**src/rtl/wb_commit_stage.sv**
```systemverilog
// wb_commit_stage
//   Final pipeline stage: decodes the stage-3 opcode, commits register-file
//   writes one cycle after acceptance, and waits for load data.
//   A load that sees no data within TMO cycles is abandoned and flagged.
//   The last committed write is kept in a forward register for bypassing.
//
// Parameters
//   DW       data width
//   AW       register-address width
//   TMO      maximum load-wait cycles (2..255)
//   R0_ZERO  1 = writes to register 0 are dropped
//
// Ports
//   clk, rst               clock, synchronous active-high reset
//   in_valid, opcode, rd   incoming instruction and destination register
//   rs1_val, alu_val,
//   imm_val                write-data sources for MOVE / ALU / MOVEI
//   mem_rdata, mem_rvalid  load return data and its valid strobe
//   in_ready, stall        stage can accept / cannot accept (state decode)
//   wb_en, wb_addr,
//   wb_data                registered register-file write port
//   fwd_valid, fwd_addr,
//   fwd_data               last committed write
//   illegal_op, mem_err    one-cycle error pulses
//   wb_count               committed-write counter (wraps)
module wb_commit_stage #(
  parameter int DW      = 32,
  parameter int AW      = 5,
  parameter int TMO     = 16,
  parameter int R0_ZERO = 1
) (
  input  logic          clk,
  input  logic          rst,
  input  logic          in_valid,
  input  logic [5:0]    opcode,
  input  logic [AW-1:0] rd,
  input  logic [DW-1:0] rs1_val,
  input  logic [DW-1:0] alu_val,
  input  logic [DW-1:0] imm_val,
  input  logic [DW-1:0] mem_rdata,
  input  logic          mem_rvalid,
  output logic          in_ready,
  output logic          stall,
  output logic          wb_en,
  output logic [AW-1:0] wb_addr,
  output logic [DW-1:0] wb_data,
  output logic          fwd_valid,
  output logic [AW-1:0] fwd_addr,
  output logic [DW-1:0] fwd_data,
  output logic          illegal_op,
  output logic          mem_err,
  output logic [15:0]   wb_count
);

  typedef enum logic {IDLE, WAIT_MEM} state_t;

  localparam logic [7:0] TMO_LAST = 8'(TMO - 1);

  state_t        state, state_nxt;
  logic [7:0]    wait_cnt, wait_cnt_nxt;
  logic [AW-1:0] ld_rd, ld_rd_nxt;

  logic          wr_req;
  logic [AW-1:0] wr_addr;
  logic [DW-1:0] wr_data;
  logic          wr_commit;
  logic          illegal_nxt;
  logic          mem_err_nxt;

  assign in_ready = (state == IDLE);
  assign stall    = ~in_ready;

  // State register, wait counter and the latched load destination.
  always_ff @(posedge clk) begin
    if (rst) begin
      state    <= IDLE;
      wait_cnt <= '0;
      ld_rd    <= '0;
    end else begin
      state    <= state_nxt;
      wait_cnt <= wait_cnt_nxt;
      ld_rd    <= ld_rd_nxt;
    end
  end

  // Decode and next-state logic. Produces a write request that the output
  // register below commits on the following edge; mem_rvalid only matters
  // while waiting, so a coincident strobe at LOAD acceptance is ignored.
  always_comb begin
    state_nxt    = state;
    wait_cnt_nxt = wait_cnt;
    ld_rd_nxt    = ld_rd;
    wr_req       = 1'b0;
    wr_addr      = rd;
    wr_data      = alu_val;
    illegal_nxt  = 1'b0;
    mem_err_nxt  = 1'b0;
    case (state)
      IDLE: begin
        if (in_valid) begin
          case (opcode)
            6'h00, 6'h03: ;
            6'h01, 6'h02, 6'h06, 6'h07, 6'h08, 6'h09, 6'h0A, 6'h0B,
            6'h0C, 6'h0D, 6'h0E, 6'h0F, 6'h11, 6'h12, 6'h13, 6'h14: begin
              wr_req  = 1'b1;
              wr_data = alu_val;
            end
            6'h04: begin
              ld_rd_nxt    = rd;
              wait_cnt_nxt = '0;
              state_nxt    = WAIT_MEM;
            end
            6'h05: begin
              wr_req  = 1'b1;
              wr_data = rs1_val;
            end
            6'h10: begin
              wr_req  = 1'b1;
              wr_data = imm_val;
            end
            default: illegal_nxt = 1'b1;
          endcase
        end
      end
      WAIT_MEM: begin
        wr_addr = ld_rd;
        wr_data = mem_rdata;
        if (mem_rvalid) begin
          wr_req       = 1'b1;
          state_nxt    = IDLE;
          wait_cnt_nxt = '0;
        end else if (wait_cnt == TMO_LAST) begin
          mem_err_nxt  = 1'b1;
          state_nxt    = IDLE;
          wait_cnt_nxt = '0;
        end else begin
          wait_cnt_nxt = wait_cnt + 8'd1;
        end
      end
      default: state_nxt = IDLE;
    endcase
  end

  // Register-0 suppression only drops the write; FSM movement is unaffected.
  assign wr_commit = wr_req && !((R0_ZERO != 0) && (wr_addr == '0));

  // Registered write port, forward register, pulses and commit counter.
  // The write port holds its last value when idle, except that an illegal
  // opcode drives all-ones onto wb_data as a visible marker.
  always_ff @(posedge clk) begin
    if (rst) begin
      wb_en      <= 1'b0;
      wb_addr    <= '0;
      wb_data    <= '0;
      fwd_valid  <= 1'b0;
      fwd_addr   <= '0;
      fwd_data   <= '0;
      illegal_op <= 1'b0;
      mem_err    <= 1'b0;
      wb_count   <= '0;
    end else begin
      wb_en      <= wr_commit;
      illegal_op <= illegal_nxt;
      mem_err    <= mem_err_nxt;
      if (wr_commit) begin
        wb_addr   <= wr_addr;
        wb_data   <= wr_data;
        fwd_valid <= 1'b1;
        fwd_addr  <= wr_addr;
        fwd_data  <= wr_data;
        wb_count  <= wb_count + 16'd1;
      end else if (illegal_nxt) begin
        wb_data <= '1;
      end
    end
  end

endmodule

```
**config.mk**
```make
export PLATFORM = ihp-sg13g2
export DESIGN_NAME = wb_commit_stage
export DESIGN_NICKNAME = d
export VERILOG_FILES = /design/src/rtl/wb_commit_stage.sv
export SDC_FILE = /design/constraint.sdc
export NUM_CORES = 1
export LEC_CHECK = 0
export ABC_AREA = 1
export CAP_MARGIN = 25
export CORE_MARGIN = 20
export CORE_UTILIZATION = 25
export DETAILED_ROUTE_END_ITERATION = 6
export DONT_BUFFER_PORTS = 1
export PLACE_DENSITY_LB_ADDON = 0.08
export SYNTH_ARGS = -nofsm -noshare
export SYNTH_HDL_FRONTEND = slang
export SYNTH_SLANG_ARGS = --single-unit
```
**constraint.sdc**
```tcl
create_clock -name clk -period 1.7 [get_ports clk]
set_clock_uncertainty 0.1 [all_clocks]
set_input_delay 0.255 -clock clk [delete_from_list [all_inputs] [get_ports clk]]
set_output_delay 0.255 -clock clk [all_outputs]
set_load 0.01 [all_outputs]
```
**ihp-sg13g2_excerpts/config.mk**
```make
# Excerpt of ihp-sg13g2/config.mk
# The design's config.mk overrides what is set with ?=.
export DONT_USE_CELLS += \
sg13g2_lgcp_1 \
sg13g2_sighold \
sg13g2_slgcp_1 \
sg13g2_dfrbp_2
export IO_PLACER_V ?= Metal2
export IO_PLACER_H ?= Metal3
export CORE_MARGIN ?= 17.5
export PLACE_DENSITY ?= 0.65
export MIN_ROUTING_LAYER    ?= Metal2
export MAX_ROUTING_LAYER    ?= Metal5
```
**ihp-sg13g2_excerpts/tech.lef**
```lef
# Excerpt of ihp-sg13g2/lef/sg13g2_tech.lef
LAYER Metal1
  TYPE ROUTING ;
  DIRECTION HORIZONTAL ;
  PITCH 0.42 ;
  WIDTH 0.16 ;
END Metal1
LAYER Metal2
  TYPE ROUTING ;
  DIRECTION VERTICAL ;
  PITCH 0.48 ;
  WIDTH 0.20 ;
END Metal2
LAYER Metal3
  TYPE ROUTING ;
  DIRECTION HORIZONTAL ;
  PITCH 0.42 ;
  WIDTH 0.20 ;
END Metal3
LAYER Metal4
  TYPE ROUTING ;
  DIRECTION VERTICAL ;
  PITCH 0.48 ;
  WIDTH 0.20 ;
END Metal4
LAYER Metal5
  TYPE ROUTING ;
  DIRECTION HORIZONTAL ;
  PITCH 0.42 ;
  WIDTH 0.20 ;
END Metal5
# Excerpt of ihp-sg13g2/lef/sg13g2_stdcell.lef
SITE CoreSite
  CLASS CORE ;
  SIZE 0.48 BY 3.78 ;
END CoreSite
```
**ihp-sg13g2_excerpts/setRC.tcl**
```tcl
# Excerpt of ihp-sg13g2/setRC.tcl
# kohm/um and pF/um, for estimates until the routed wires are extracted.
set_layer_rc -layer Metal2 -resistance 2.53519E-03 -capacitance 1.69121E-04
set_layer_rc -layer Metal3 -resistance 1.54329E-03 -capacitance 1.82832E-04
set_layer_rc -layer Metal4 -resistance 6.31424E-04 -capacitance 1.66454E-04
set_layer_rc -layer Metal5 -resistance 6.84051E-04 -capacitance 8.57431E-05
set_wire_rc -signal -resistance 2.07259E-03 -capacitance 1.73072E-04
set_wire_rc -clock -resistance 2.48603E-03 -capacitance 1.44812E-04
```
**ihp-sg13g2_excerpts/cells.lib**
```liberty
/* Parts of the Liberty data used for synthesis and timing (excerpt, values as in the source). It
   holds, for a selection of cell families, the type with the most instances after synthesis of the
   first run. Some cells of the worst setup path after layout of the first run are included. Some of
   that path's arcs have their delay table, in full. Other cells, attributes and tables are omitted.
   */
/* ihp-sg13g2/lib/sg13g2_stdcell_typ_1p20V_25C.lib */
library (sg13g2_stdcell_typ_1p20V_25C) {
  delay_model : table_lookup;
  capacitive_load_unit (1,pf);
  leakage_power_unit : "1pW";
  time_unit : "1ns";
  voltage_unit : "1V";
  input_threshold_pct_fall : 50;
  input_threshold_pct_rise : 50;
  nom_temperature : 25;
  nom_voltage : 1.2;
  output_threshold_pct_fall : 50;
  output_threshold_pct_rise : 50;
  slew_lower_threshold_pct_fall : 20;
  slew_lower_threshold_pct_rise : 20;
  slew_upper_threshold_pct_fall : 80;
  slew_upper_threshold_pct_rise : 80;
  operating_conditions (sg13g2_stdcell_typ_1p20V_25C) {
    process : 1;
    temperature : 25;
    voltage : 1.2;
  }
  lu_table_template (TIMING_DELAY_7x7ds1) {
    variable_1 : input_net_transition;
    variable_2 : total_output_net_capacitance;
  }
  cell (sg13g2_dfrbpq_1) {
    area : 48.9888;
    cell_leakage_power : 510.516;
    pin (Q) {
      direction : "output";
      function : "IQ";
    }
    pin (CLK) {
      direction : "input";
      capacitance : 0.00276968;
    }
    pin (D) {
      direction : "input";
      capacitance : 0.00141962;
    }
    pin (RESET_B) {
      direction : "input";
      capacitance : 0.00508666;
    }
    ff (IQ,IQN) {
      clear : "RESET_B'";
      clocked_on : "CLK";
      next_state : "D";
    }
  }
  cell (sg13g2_nand2_1) {
    area : 7.2576;
    cell_leakage_power : 81.2456;
    pin (Y) {
      direction : "output";
      function : "!(A*B)";
    }
    pin (A) {
      direction : "input";
      capacitance : 0.00288593;
    }
    pin (B) {
      direction : "input";
      capacitance : 0.00297812;
    }
  }
  cell (sg13g2_nand2b_1) {
    area : 9.072;
    pin (Y) {
      direction : "output";
      function : "!(!A_N*B)";
      timing () {
        related_pin : "B";
        timing_sense : negative_unate;
        timing_type : combinational;
        cell_fall (TIMING_DELAY_7x7ds1) {
          index_1 ("0.0186, 0.0966, 0.174, 0.3294, 0.6408, 1.263, 2.5074");
          index_2 ("0.001, 0.0234, 0.039, 0.0648, 0.108, 0.18, 0.3");
          values ( \
            "0.0378554, 0.132506, 0.196462, 0.302053, 0.478916, 0.773413, 1.26427", \
            "0.0611691, 0.167966, 0.232847, 0.338875, 0.515902, 0.81089, 1.30158", \
            "0.0754259, 0.198831, 0.266945, 0.37446, 0.551809, 0.846785, 1.33795", \
            "0.0940075, 0.24977, 0.326231, 0.441276, 0.622631, 0.918241, 1.40941", \
            "0.118875, 0.329258, 0.423382, 0.556032, 0.754215, 1.0608, 1.55492", \
            "0.15409, 0.447406, 0.570418, 0.737968, 0.97323, 1.31611, 1.83709", \
            "0.205912, 0.609021, 0.783527, 1.00924, 1.31097, 1.72908, 2.32408" \
          );
        }
      }
    }
    pin (A_N) {
      direction : "input";
      capacitance : 0.00224218;
    }
    pin (B) {
      direction : "input";
      capacitance : 0.00302537;
    }
  }
  cell (sg13g2_nor2_1) {
    area : 7.2576;
    cell_leakage_power : 82.9235;
    pin (Y) {
      direction : "output";
      function : "!(A+B)";
      timing () {
        related_pin : "B";
        timing_sense : negative_unate;
        timing_type : combinational;
        cell_fall (TIMING_DELAY_7x7ds1) {
          index_1 ("0.0186, 0.0966, 0.174, 0.3294, 0.6408, 1.263, 2.5074");
          index_2 ("0.001, 0.0234, 0.039, 0.0648, 0.108, 0.18, 0.3");
          values ( \
            "0.0219387, 0.0737406, 0.108211, 0.165142, 0.260506, 0.419373, 0.68405", \
            "0.0431965, 0.119781, 0.157191, 0.215366, 0.310773, 0.469518, 0.734276", \
            "0.0545436, 0.154157, 0.198188, 0.261703, 0.359724, 0.518755, 0.783124", \
            "0.0688692, 0.205559, 0.262306, 0.339533, 0.449556, 0.615191, 0.880689", \
            "0.0873237, 0.280785, 0.358076, 0.459941, 0.597672, 0.790102, 1.0737", \
            "0.10902, 0.384406, 0.495475, 0.63532, 0.822689, 1.06863, 1.40788", \
            "0.131103, 0.515321, 0.67762, 0.882984, 1.14255, 1.48329, 1.92656" \
          );
        }
      }
    }
    pin (A) {
      direction : "input";
      capacitance : 0.00304068;
    }
    pin (B) {
      direction : "input";
      capacitance : 0.00291906;
    }
  }
}
```
Use of the excerpt's cells after synthesis of the first run
{ "synth_cell_usage": {"columns": ["cell_type", "n", "total_area_um2"], "rows": [
  ["nand2_1", 160, 1161.2],
  ["nor2_1", 135, 979.8],
  ["dfrbpq_1", 103, 5045.8],
  ["nand2b_1", 3, 27.2],
  ["types not in the excerpt (27)", 342, 3242.9],
  ["all cells", 743, 10457.0]
]} }

Slew, load and delay along the final worst setup path of the first run
Loads are pin plus wire capacitance. Wire resistance can move a delay away from a plain table lookup.
{ "layout_launch": {"path_type": "register to register", "launch_clock_arrival_ns": 0.2969} }
{ "layout_arcs": {"columns": ["cell_type", "arc", "edge_in_out", "input_wire_delay_ns", "in_slew_ns", "fanout", "load_pF", "arc_delay_ns"], "rows": [
  ["dfrbpq_2", "CLK->Q", "rise->rise", 0.0000, 0.0297, 4, 0.0214, 0.2046],
  ["buf_1", "A->X", "rise->rise", 0.0001, 0.0554, 5, 0.0207, 0.1231],
  ["nor2_1", "B->Y", "rise->fall", 0.0001, 0.0917, 1, 0.0032, 0.0492],
  ["a21o_1", "B1->X", "fall->fall", 0.0000, 0.0312, 1, 0.0037, 0.1031],
  ["inv_1", "A->Y", "fall->rise", 0.0000, 0.0292, 2, 0.0111, 0.0535],
  ["o21ai_1", "A1->Y", "rise->fall", 0.0001, 0.0529, 1, 0.0031, 0.0675],
  ["buf_2", "A->X", "fall->fall", 0.0000, 0.0414, 2, 0.0201, 0.0970],
  ["a21oi_2", "B1->Y", "fall->rise", 0.0008, 0.0430, 4, 0.0369, 0.1577],
  ["buf_8", "A->X", "rise->rise", 0.0003, 0.1740, 7, 0.0487, 0.1367],
  ["buf_2", "A->X", "rise->rise", 0.0020, 0.0425, 6, 0.0348, 0.1191],
  ["nand2b_1", "B->Y", "rise->fall", 0.0008, 0.0801, 1, 0.0054, 0.0768],
  ["a21oi_1", "A1->Y", "fall->rise", 0.0000, 0.0497, 1, 0.0052, 0.0825]
]} }
{ "layout_path_end": {"t_arrival_ns": 1.5723, "t_required_ns": 1.7650, "slack_ns": 0.1927} }

==> results.sh, run 1 <==
export IMPL_status="finished, violations left"
export IMPL_violated_checks="max-fanout violations"
export IMPL_routedLengthmetal2_mm=15.5
export IMPL_layout_cells_most_common="nand2_1"
export IMPL_area_growth_syn_to_layout_pct=19.4
export IMPL_critical_path_startpoint_type="register"
export IMPL_placementRows=53
export IMPL_layout_worst_path_cycle_share_pct=88.7
export IMPL_drv_fanout=1
export IMPL_leakage_nw=1810
export IMPL_period_needed_ps=1510
export IMPL_initial_utilization_pct=25.6
export IMPL_detail_route_iter0_violations=222
export IMPL_detailed_place_hpwl_mm=24.2
export IMPL_cp_data_required_time_ps=1760
export IMPL_crit_arrival_ps=1570
export IMPL_dr_total_vias=5063
export IMPL_wire_per_inst_um=32.2
export IMPL_tightestPinTransition_ps=283
export IMPL_grt_setup_unrepaired="true"
export IMPL_synth_area_leader_cell="dfrbpq_1"
export IMPL_avgViaCountPerCell=5.52
export IMPL_hp_class="in2reg"
export IMPL_tap_cell_count=0
export IMPL_number_of_drc_violations_after_detailed_routing=0
export IMPL_minimum_hold_slack_ps=84.1
export IMPL_num_nets_final=1053
export IMPL_timing_setup_critical_path_class="reg2reg"
export IMPL_placeableCoreArea_um2=40900
export IMPL_most_common_layout_cells="155 x nand2_1, 131 x nor2_1, 103 x tiehi"
export IMPL_final_hold_viol_count=0
export IMPL_synth_area_leaders="dfrbpq_1 48%, nand2_1 11%, nor2_1 9.4%, o21ai_1 4.3%, nor2_2 3.7%"
export IMPL_max_slew_margin_rel_pct=88.7
export IMPL_route_metal4_wl_um=552
export IMPL_cts_buffers_inserted=17
export IMPL_clock_root_buffer="buf_8"
export IMPL_cts_tree="done"
export IMPL_grt_first_pass_wirelength_mm=42.2
export IMPL_drive_gt1_share_pct=11.9
export IMPL_floorplan_die_height_um=245
export IMPL_grt_start_max_net_pins=21
export IMPL_cts_path_max_buffers=2
export IMPL_synth_seq_area_share_pct=48.3
export IMPL_fin_cells=917
export IMPL_dr_wl_metal3_mm=13.5
export IMPL_critPathCaptureType="register"
export IMPL_synth_seq_cells=103
export IMPL_synth_largest_type_area_fraction_pct=48.3
export IMPL_gp_congestion=0.499
export IMPL_gr_usage_all_layers_pct=6.55
export IMPL_final_setup_viol_count=0
export IMPL_clock_transition_at_the_registers_of_the_reported_paths_ps=30
export IMPL_synthesis_area_um2=10500
export IMPL_fp_dieW_um=245
export IMPL_number_of_antenna_violations_at_the_first_check_in_global_routing=0
export IMPL_globalRoute_totalOverflow=0
export IMPL_h_tree_depth=4
export IMPL_synthesis_instances=743
export IMPL_vdd_drop_max_mv=5.69
export IMPL_io_buffers=0
export IMPL_drt_pass1_iter_count=4
export IMPL_critical_path_fanout_max=7
export IMPL_ioPinCount=239
export IMPL_die_area_um2=59800
export IMPL_fmax_ghz=0.663
export IMPL_clock_sink_count=103
export IMPL_antenna_diode_count=0
export IMPL_placedCellCount=873
export IMPL_vias_in_the_first_global_route=5331
export IMPL_synth_cell_type_count=31
export IMPL_wirelength_mm=29.5
export IMPL_synth_warning_count=1
export IMPL_avgSynthCellArea_um2=14.1
export IMPL_clock_latency_ps=300
export IMPL_power_density_nw_per_um2=499
export IMPL_final_util_pct=30.6
export IMPL_detail_route_antenna_nets=0
export IMPL_cap_viol_max_count=0
export IMPL_finalMaxSlewViolations=0
[metrics by stage]
stage | worst slack (ps) | setup TNS (ps) | power (mW) | area [um2]
2_1_floorplan | 307 | 0 | 3.89 | 11200
3_3_place_gp | -12.4 | -61.7 | 4.03 | 11400
3_5_place_dp | -73.7 | -1280 | 4.03 | 11400
4_1_cts | 4.21 | 0 | 6.31 | 12300
5_1_grt | -6.63 | -11.3 | 6.49 | 12500
6_report | 193 | 0 | 6.23 | 12500
[logic make-up (layout without fill, tap and decap cells)]
kind of cell | count (synthesis) | after routing | synth area share, %
DFF | 103 | 103 | 48.3
other | 1 | 103 | 0.0694
buffers and inverters | 102 | 174 | 7.98
AOI/OAI and AO/OA | 120 | 120 | 11.2
xor gates and xnor gates | 8 | 8 | 1.11
and+or+nand+nor | 409 | 409 | 31.4
[synthesized netlist by cell type]
library cell / number
buf_4: 2
nor4_1: 1
inv_1: 53
and3_1: 2
nor2b_2: 1
buf_1: 21
buf_2: 14
nand2_2: 3
nor2_1: 135
xor2_1: 2
tiehi: 1
a21oi_2: 2
a22oi_1: 33
inv_2: 2
a21o_1: 3
buf_8: 9
o21ai_1: 49
inv_4: 1
nor2_2: 36
and2_1: 22
nand2_1: 160
nand3_1: 15
nand2b_2: 1
a21oi_1: 33
nor3_1: 7
nand4_1: 3
nand2b_1: 3
xnor2_1: 6
dfrbpq_1: 103
nor2b_1: 18
nor3_2: 2
[registers in the layout, summed over array words and instances (netlist names)]
signal	cells
wb_en	1
mem_err	1
wb_data	32
fwd_valid	1
state	1
wb_count	16
wait_cnt	8
illegal_op	1
ld_rd	5
fwd_data	32
fwd_addr	5
[report_power, final]
| group | internal (mW) | total [mW] | switching (mW) |
|---|---|---|---|
| combinational | 0.181 | 0.433 | 0.251 |
| sequential | 3.47 | 3.60 | 0.128 |
| clock | 1.43 | 2.20 | 0.775 |
| total | 5.08 | 6.23 | 1.15 |
[final cells by class]
| type | instances | area [um2] |
|---|---|---|
| multi-input combinational | 537 | 4610 |
| sequential | 103 | 5050 |
| fill | 2815 | 28400 |
| clock buffer | 17 | 749 |
| inverter | 56 | 316 |
| tie | 103 | 748 |
| clock inverter | 9 | 49.0 |
| timing repair buffer | 92 | 974 |
[worst max-delay path: stages (launching register included)]
cell	delay [ps]
dfrbpq_2	200
buf_1	120
nor2_1	50
a21o_1	100
inv_1	50
o21ai_1	70
buf_2	100
a21oi_2	160
buf_8	140
buf_2	120
nand2b_1	80
a21oi_1	80
[worst paths after layout]
check | startpoint | end | slack (ps) | depth (start not counted)
max reg2reg | state | fwd_addr[2] | 190 | 11
min reg2reg | ld_rd[1] | ld_rd[1] | 190 | 2
min | rd[3] | fwd_addr[3] | 80 | 4
max | state | fwd_addr[2] | 190 | 11
[metal layers]
metal   vias up  GRT usage, %  part of all wire (%)
Metal1     2678             -                     -
Metal2     2295          15.9                    52
Metal3       90          10.6                    46
Metal4        0         0.191                   1.9
Metal5        -             0                     0
[timing repair]
| item | 4_1_cts | 5_1_grt |
|---|---|---|
| gates resized for setup | 0 | 27 |
| setup buffers | 1 | 7 |
| setup endpoints to repair | 66 | 86 |
| hold buffers | 7 | 0 |
| pin swaps | 1 | 3 |
| endpoints found under the hold margin | 25 | 0 |
Power figures use the tool's default switching activity.
==> inputs of run 2 (changes only) <==
--- a/config.mk
+++ b/config.mk
@@ -7,7 +7,7 @@
 export LEC_CHECK = 0
 export ABC_AREA = 1
 export CAP_MARGIN = 25
-export CORE_MARGIN = 20
+export CORE_MARGIN = 18
 export CORE_UTILIZATION = 25
 export DETAILED_ROUTE_END_ITERATION = 6
 export DONT_BUFFER_PORTS = 1
==> constraint.sdc (replaced) <==
create_clock -name clk -period 1.9 [get_ports clk]
set_clock_uncertainty 0.1 [all_clocks]
set_input_delay 0.285 -clock clk [delete_from_list [all_inputs] [get_ports clk]]
set_output_delay 0.285 -clock clk [all_outputs]
set_load 0.01 [all_outputs]
==> run 2 against run 1 <==
Against the previous run:
- die area fell by 3.2%
- wire length fell by 1.9%
- the flow still finishes with violations (max-fanout violations)
- fmax fell by 8.2%
- sequential cell count did not move
- utilization fell by 0.58 points
- sequential share of layout area rose by 0.76 points
- setup slack improved by 66 ps
- sequential power fell by 11%
- highest routed layer is now Metal5
- non-clock buffer count fell by 17
- global-route usage rose by 0.067 points
- largest cell class unchanged
- count of clock-buffer cells in the layout did not move
- final cell count fell by 1.9%
==> results.sh, run 2 (synthesis results as in run 1) <==
export IMPL_area_growth_syn_to_layout_pct=17.2
export IMPL_multi_input_comb_area_um2=4570
export IMPL_detailed_place_hpwl_mm=23.9
export IMPL_grt_setup_unrepaired="false"
export IMPL_status="finished, violations left"
export IMPL_clock_root_buffer="buf_8"
export IMPL_cts_path_max_buffers=2
export IMPL_num_nets_final=1036
export IMPL_io_buffers=0
export IMPL_globalRoute_totalOverflow=0
export IMPL_avgViaCountPerCell=5.51
export IMPL_post_route_design_area_um2=12300
export IMPL_leakage_nw=1830
export IMPL_vias_in_the_first_global_route=5142
export IMPL_antenna_diode_count=0
export IMPL_gp_congestion=0.512
export IMPL_h_tree_depth=4
export IMPL_cp_cell_instances="buf_2 > nor2_1 > a21oi_1 > nor2_1 > nand3_1 > o21ai_1 > a21oi_2 > buf_2 > buf_2 > buf_1 > nor2_1 > nor2_1"
export IMPL_fmax_ghz=0.609
export IMPL_tightestPinTransition_ps=246
export IMPL_fill_cells=2803
export IMPL_detail_route_antenna_nets=0
export IMPL_cpMostUsedCell="nor2_1"
export IMPL_finalMaxSlewViolations=0
export IMPL_drt_pass1_iter_count=4
export IMPL_critPathCaptureType="register"
export IMPL_ioPinCount=239
export IMPL_worstHoldStart="rd[1]"
export IMPL_clock_transition_at_the_registers_of_the_reported_paths_ps=30
export IMPL_cts_tree="done"
export IMPL_critical_path_max_stage_delay_ps=230
export IMPL_layout_worst_path_cycle_share_pct=86.4
export IMPL_tap_cell_count=0
export IMPL_wirelength_mm=29.0
export IMPL_clock_latency_ps=300
export IMPL_cts_buffers_inserted=17
export IMPL_wire_per_inst_um=32.2
export IMPL_final_hold_viol_count=0
export IMPL_cap_viol_max_count=0
export IMPL_number_of_drc_violations_after_detailed_routing=0
export IMPL_placedCellCount=869
export IMPL_detail_route_iter0_violations=241
export IMPL_dr_total_vias=4955
export IMPL_grt_start_max_net_pins=21
export IMPL_initial_utilization_pct=25.6
export IMPL_drive_gt1_share_pct=9.56
export IMPL_placementRows=53
export IMPL_postCtsSetupBuffers=0
export IMPL_placeableCoreArea_um2=40900
export IMPL_slowest_library_cell_on_the_worst_path="dfrbpq_1"
export IMPL_final_setup_viol_count=0
export IMPL_seqCellArea_um2=5050
export IMPL_drv_fanout=1
export IMPL_timing_setup_critical_path_class="reg2reg"
export IMPL_grt_first_pass_wirelength_mm=41.5
export IMPL_max_slew_margin_rel_pct=90.2
export IMPL_floorplan_die_height_um=241
export IMPL_reg_to_reg_critical_path_startpoint="state"
export IMPL_clock_sink_count=103
export IMPL_number_of_antenna_violations_at_the_first_check_in_global_routing=0
export IMPL_critical_path_fanout_max=8
export IMPL_worstSetupStartpoint="state"
export IMPL_crit_arrival_ps=1720
export IMPL_critical_path_startpoint_type="register"
export IMPL_hp_class="in2reg"
export IMPL_cp_data_required_time_ps=1970
export IMPL_violated_checks="max-fanout violations"
export IMPL_fin_cells=900
export IMPL_most_common_layout_cells="160 x nand2_1, 135 x nor2_1, 103 x dfrbpq_1, 103 x tiehi, 62 x inv_1"
export IMPL_period_needed_ps=1640
export IMPL_layout_cells_most_common="nand2_1"
export IMPL_fp_dieW_um=241
export IMPL_vdd_drop_max_mv=7.43
export IMPL_reg_largest_list="fwd_data: 32 flops, wb_data: 32 flops, wb_count: 16 flops"
export IMPL_detailed_place_area_um2=11400
export IMPL_die_area_um2=57900
export IMPL_gr_usage_all_layers_pct=6.62
export IMPL_power_density_nw_per_um2=454
[run 2: cell types whose count changed in the layout (fill, tap and decap cells not counted), moves of 4 or more]
cell / previous run / this run
nand2_2: 8 / 3
nor2_1: 131 / 135
buf_4: 10 / 1
nor2_2: 40 / 36
buf_8: 10 / 3
buf_16: 16 / 20
nand2_1: 155 / 160
dlygate4sd3_1: 7 / 2
[run 2: path summary, 6_finish.rpt]
kind	slack [ps]	cells past startpoint	endpoint
worst max-delay path	260	12	fwd_data[20]
worst min-delay path	30	2	ld_rd[1]
worst max register to register	260	12	fwd_data[20]
worst min register to register	190	2	ld_rd[2]
[run 2: worst max-delay path, delay by kind of cell, from the launching register on]
family | cells | cell delay [ps]
flops | 1 | 230
compound gates | 3 | 350
buf+inv | 4 | 600
simple gates | 5 | 250
[run 2: where the power goes]
| group | switching (mW) | internal (mW) |
|---|---|---|
| sequential | 0.114 | 3.10 |
| combinational | 0.222 | 0.166 |
| clock | 0.684 | 1.28 |
[run 2: layout make-up]
| cell class | count | share of cell area (%) |
|---|---|---|
| clock buffers | 17 | 6.11 |
| clock inverters | 9 | 0.400 |
| inverters | 56 | 2.56 |
| multi-input cells | 537 | 37.3 |
| flip-flops and latches | 103 | 41.2 |
| tie cells | 103 | 6.10 |
| repair buffers | 75 | 6.37 |
[run 2: per-layer routing]
metal	GRT usage [%]	vias to the layer above	wire length (um)
Metal5	0	-	7
Metal4	0.159	2	455
Metal2	16.2	2249	15300
Metal3	10.7	65	13200
Metal1	-	2639	-
[run 2: stage by stage]
| step | setup slack (ps) | TNS [ps] | hold slack (ps) | total power [mW] | utilization (%) |
|---|---|---|---|---|---|
| 2_1_floorplan | 477 | 0 | 168 | 3.48 | - |
| 3_3_place_gp | -32.3 | -291 | 190 | 3.64 | 27.9 |
| 3_5_place_dp | -24.6 | -118 | 186 | 3.64 | 27.9 |
| 4_1_cts | 156 | 0 | 2.77 | 5.65 | 29.9 |
| 5_1_grt | 35.9 | 0 | 6.55 | 5.80 | 30.0 |
| 6_report | 259 | 0 | 33.0 | 5.57 | 30.0 |
[run 2: repair_timing]
action,CTS,global route
endpoints found under the setup margin,0,6
hold buffers,2,0
endpoints found under the hold margin,21,0
gates resized for setup,0,2
==> inputs of run 3 (changes only) <==
--- a/config.mk
+++ b/config.mk
@@ -12,6 +12,7 @@
 export DETAILED_ROUTE_END_ITERATION = 6
 export DONT_BUFFER_PORTS = 1
 export PLACE_DENSITY_LB_ADDON = 0.08
+export SLEW_MARGIN = 0
 export SYNTH_ARGS = -nofsm -noshare
 export SYNTH_HDL_FRONTEND = slang
 export SYNTH_SLANG_ARGS = --single-unit
==> constraint.sdc (replaced) <==
create_clock -name clk -period 2 [get_ports clk]
set_clock_uncertainty 0.1 [all_clocks]
set_input_delay 0.3 -clock clk [delete_from_list [all_inputs] [get_ports clk]]
set_output_delay 0.3 -clock clk [all_outputs]
set_load 0.01 [all_outputs]
==> run 3 against run 2 <==
Against the previous run:
- the flow still finishes with violations (max-fanout violations)
- register-to-register slack gained 40 ps
- fmax decreased by 3.4%
- worst hold slack gained 14 ps
- global-route usage hardly changed
- critical path depth down 3
- count of clock-buffer cells in the layout unchanged
- sequential power fell by 5%
- combinational power decreased by 16%
- non-clock buffer count decreased by 3
- design area down 1.4%
- critical endpoint is now fwd_data[11]
- largest power group unchanged
- highest routed layer unchanged
==> results.sh, run 3 (synthesis results as in run 1) <==
export IMPL_detailed_place_area_um2=11200
export IMPL_final_setup_viol_count=0
export IMPL_gr_usage_all_layers_pct=6.60
export IMPL_hp_class="in2reg"
export IMPL_wirelength_mm=28.7
export IMPL_reg_to_reg_critical_path_startpoint="state"
export IMPL_clock_power_share_pct=35.5
export IMPL_grt_setup_unrepaired="false"
export IMPL_final_util_pct=29.6
export IMPL_num_nets_final=1033
export IMPL_cts_tree="done"
export IMPL_drv_fanout=1
export IMPL_crit_arrival_ps=1770
export IMPL_setup_total_negative_slack_ps=0
export IMPL_fp_dieW_um=241
export IMPL_avgViaCountPerCell=5.46
export IMPL_worstHoldStart="rd[4]"
export IMPL_pwr_share_seq_pct=58.3
export IMPL_fmax_ghz=0.588
export IMPL_antenna_diode_count=0
export IMPL_reg_largest_list="fwd_data: 32 flops, wb_data: 32 flops, wb_count: 16 flops"
export IMPL_power_density_nw_per_um2=434
export IMPL_fill_cells=2844
export IMPL_power_internal_mw=4.28
export IMPL_drt_pass1_iter_count=4
export IMPL_leakage_nw=1830
export IMPL_layout_worst_path_cycle_share_pct=85.0
export IMPL_hold_path_depth=2
export IMPL_route_top_layer_used="Metal5"
export IMPL_violated_checks="max-fanout violations"
export IMPL_vdd_drop_max_mv=4.60
export IMPL_most_common_layout_cells="160 x nand2_1, 135 x nor2_1, 103 x tiehi"
export IMPL_dr_wl_metal3_mm=13.0
export IMPL_placeableCoreArea_um2=40900
export IMPL_critical_path_startpoint_type="register"
export IMPL_timing_setup_critical_path_class="reg2reg"
export IMPL_layout_cells_most_common="nand2_1"
export IMPL_grt_first_pass_wirelength_mm=41.5
export IMPL_cap_viol_max_count=0
export IMPL_vias_in_the_first_global_route=5103
export IMPL_worst_hold_path_endpoint="ld_rd[4]"
export IMPL_power_switching_mw=0.960
export IMPL_critPathCaptureType="register"
export IMPL_cp_data_required_time_ps=2070
export IMPL_finalMaxSlewViolations=0
export IMPL_number_of_antenna_violations_at_the_first_check_in_global_routing=0
export IMPL_status="finished, violations left"
export IMPL_cts_path_max_buffers=2
export IMPL_route_metal4_wl_um=503
export IMPL_clock_transition_at_the_registers_of_the_reported_paths_ps=30
export IMPL_reg2reg_depth=9
export IMPL_period_needed_ps=1700
export IMPL_initial_utilization_pct=25.6
export IMPL_clock_sink_count=103
export IMPL_number_of_drc_violations_after_detailed_routing=0
export IMPL_detailed_place_hpwl_mm=23.4
export IMPL_globalRoute_totalOverflow=0
export IMPL_critical_path_fanout_max=7
export IMPL_tap_cell_count=0
export IMPL_post_route_design_area_um2=12100
export IMPL_final_hold_viol_count=0
export IMPL_grt_start_max_net_pins=21
export IMPL_h_tree_depth=4
export IMPL_dr_total_vias=4894
export IMPL_detail_route_iter0_violations=234
export IMPL_gp_congestion=0.509
export IMPL_timing_rr_end="fwd_data[11]"
export IMPL_cts_buffers_inserted=17
export IMPL_routedLengthmetal2_mm=15.2
export IMPL_detail_route_antenna_nets=0
export IMPL_die_area_um2=57900
export IMPL_r2r_setup_slack_ps=300
export IMPL_wire_per_inst_um=32.0
export IMPL_area_growth_syn_to_layout_pct=15.6
export IMPL_tightestPinTransition_ps=253
export IMPL_placedCellCount=866
export IMPL_clock_root_buffer="buf_8"
export IMPL_floorplan_die_height_um=241
export IMPL_max_slew_margin_rel_pct=89.9
export IMPL_comb_power_share_pct=6.2
export IMPL_io_buffers=0
export IMPL_clock_latency_ps=300
export IMPL_netSwitchingFraction_pct=18.3
export IMPL_drive_gt1_share_pct=8.92
export IMPL_placementRows=53
export IMPL_fin_cells=897
export IMPL_ioPinCount=239
run 3: per-stage QoR:
stage                     hold slack (ps)  worst slack (ps)  power, mW
after floorplan                       168               562       3.31
after detailed placement              184              76.9       3.41
after global routing                 12.4              29.7       5.47
after global placement                181               140       3.41
after CTS                            19.6               133       5.33
final                                47.1               300       5.25
run 3: cell type report:
type / count / area (um2) / share of cell area [%]
Sequential cell: 103 / 5050 / 41.8
Inverter: 56 / 314 / 2.60
Tie cell: 103 / 748 / 6.18
Clock inverter: 9 / 49.0 / 0.405
Clock buffer: 17 / 749 / 6.20
Multi-Input combinational cell: 537 / 4570 / 37.8
Timing Repair Buffer: 72 / 611 / 5.06
run 3: layer usage:
metal,vias to the layer above,GRT usage (%)
Metal1,2628,-
Metal2,2186,16.0
Metal3,78,10.8
Metal4,2,0.182
Metal5,-,0
run 3: how the worst max path moves through the flow:
| stage | from | endpoint | slack [ps] | cells past startpoint |
|---|---|---|---|---|
| 6_report | state | fwd_data[11] | 300 | 9 |
| 5_1_grt | state | wb_data[19] | 30 | 14 |
| 4_1_cts | state | wb_data[22] | 130 | 11 |
| 3_5_place_dp | opcode[2] | wb_data[13] | 80 | 11 |
| 3_3_place_gp | opcode[4] | wb_data[13] | 140 | 10 |
| 2_1_floorplan | opcode[2] | wb_data[10] | 560 | 15 |
run 3: critical path, cell delays in order (launching register included):
cell,delay (ps)
dfrbpq_2,220
buf_1,230
buf_1,230
buf_1,180
buf_1,180
a22oi_1,100
and2_1,100
nand2_1,30
nand2_1,110
nor2_1,80
run 3: power by group through the flow:
stage	clock network, mW	logic, mW	registers [mW]
6_report	1.86	0.326	3.06
5_1_grt	2.01	0.384	3.07
4_1_cts	1.94	0.328	3.07
3_5_place_dp	0	0.321	3.09
3_3_place_gp	0	0.318	3.09
2_1_floorplan	0	0.264	3.04
run 3: repair_timing:
item,CTS,global route
hold buffers,1,0
gates resized for setup,0,4
endpoints found under the hold margin,20,0
endpoints found under the setup margin,0,35
setup buffers,0,1
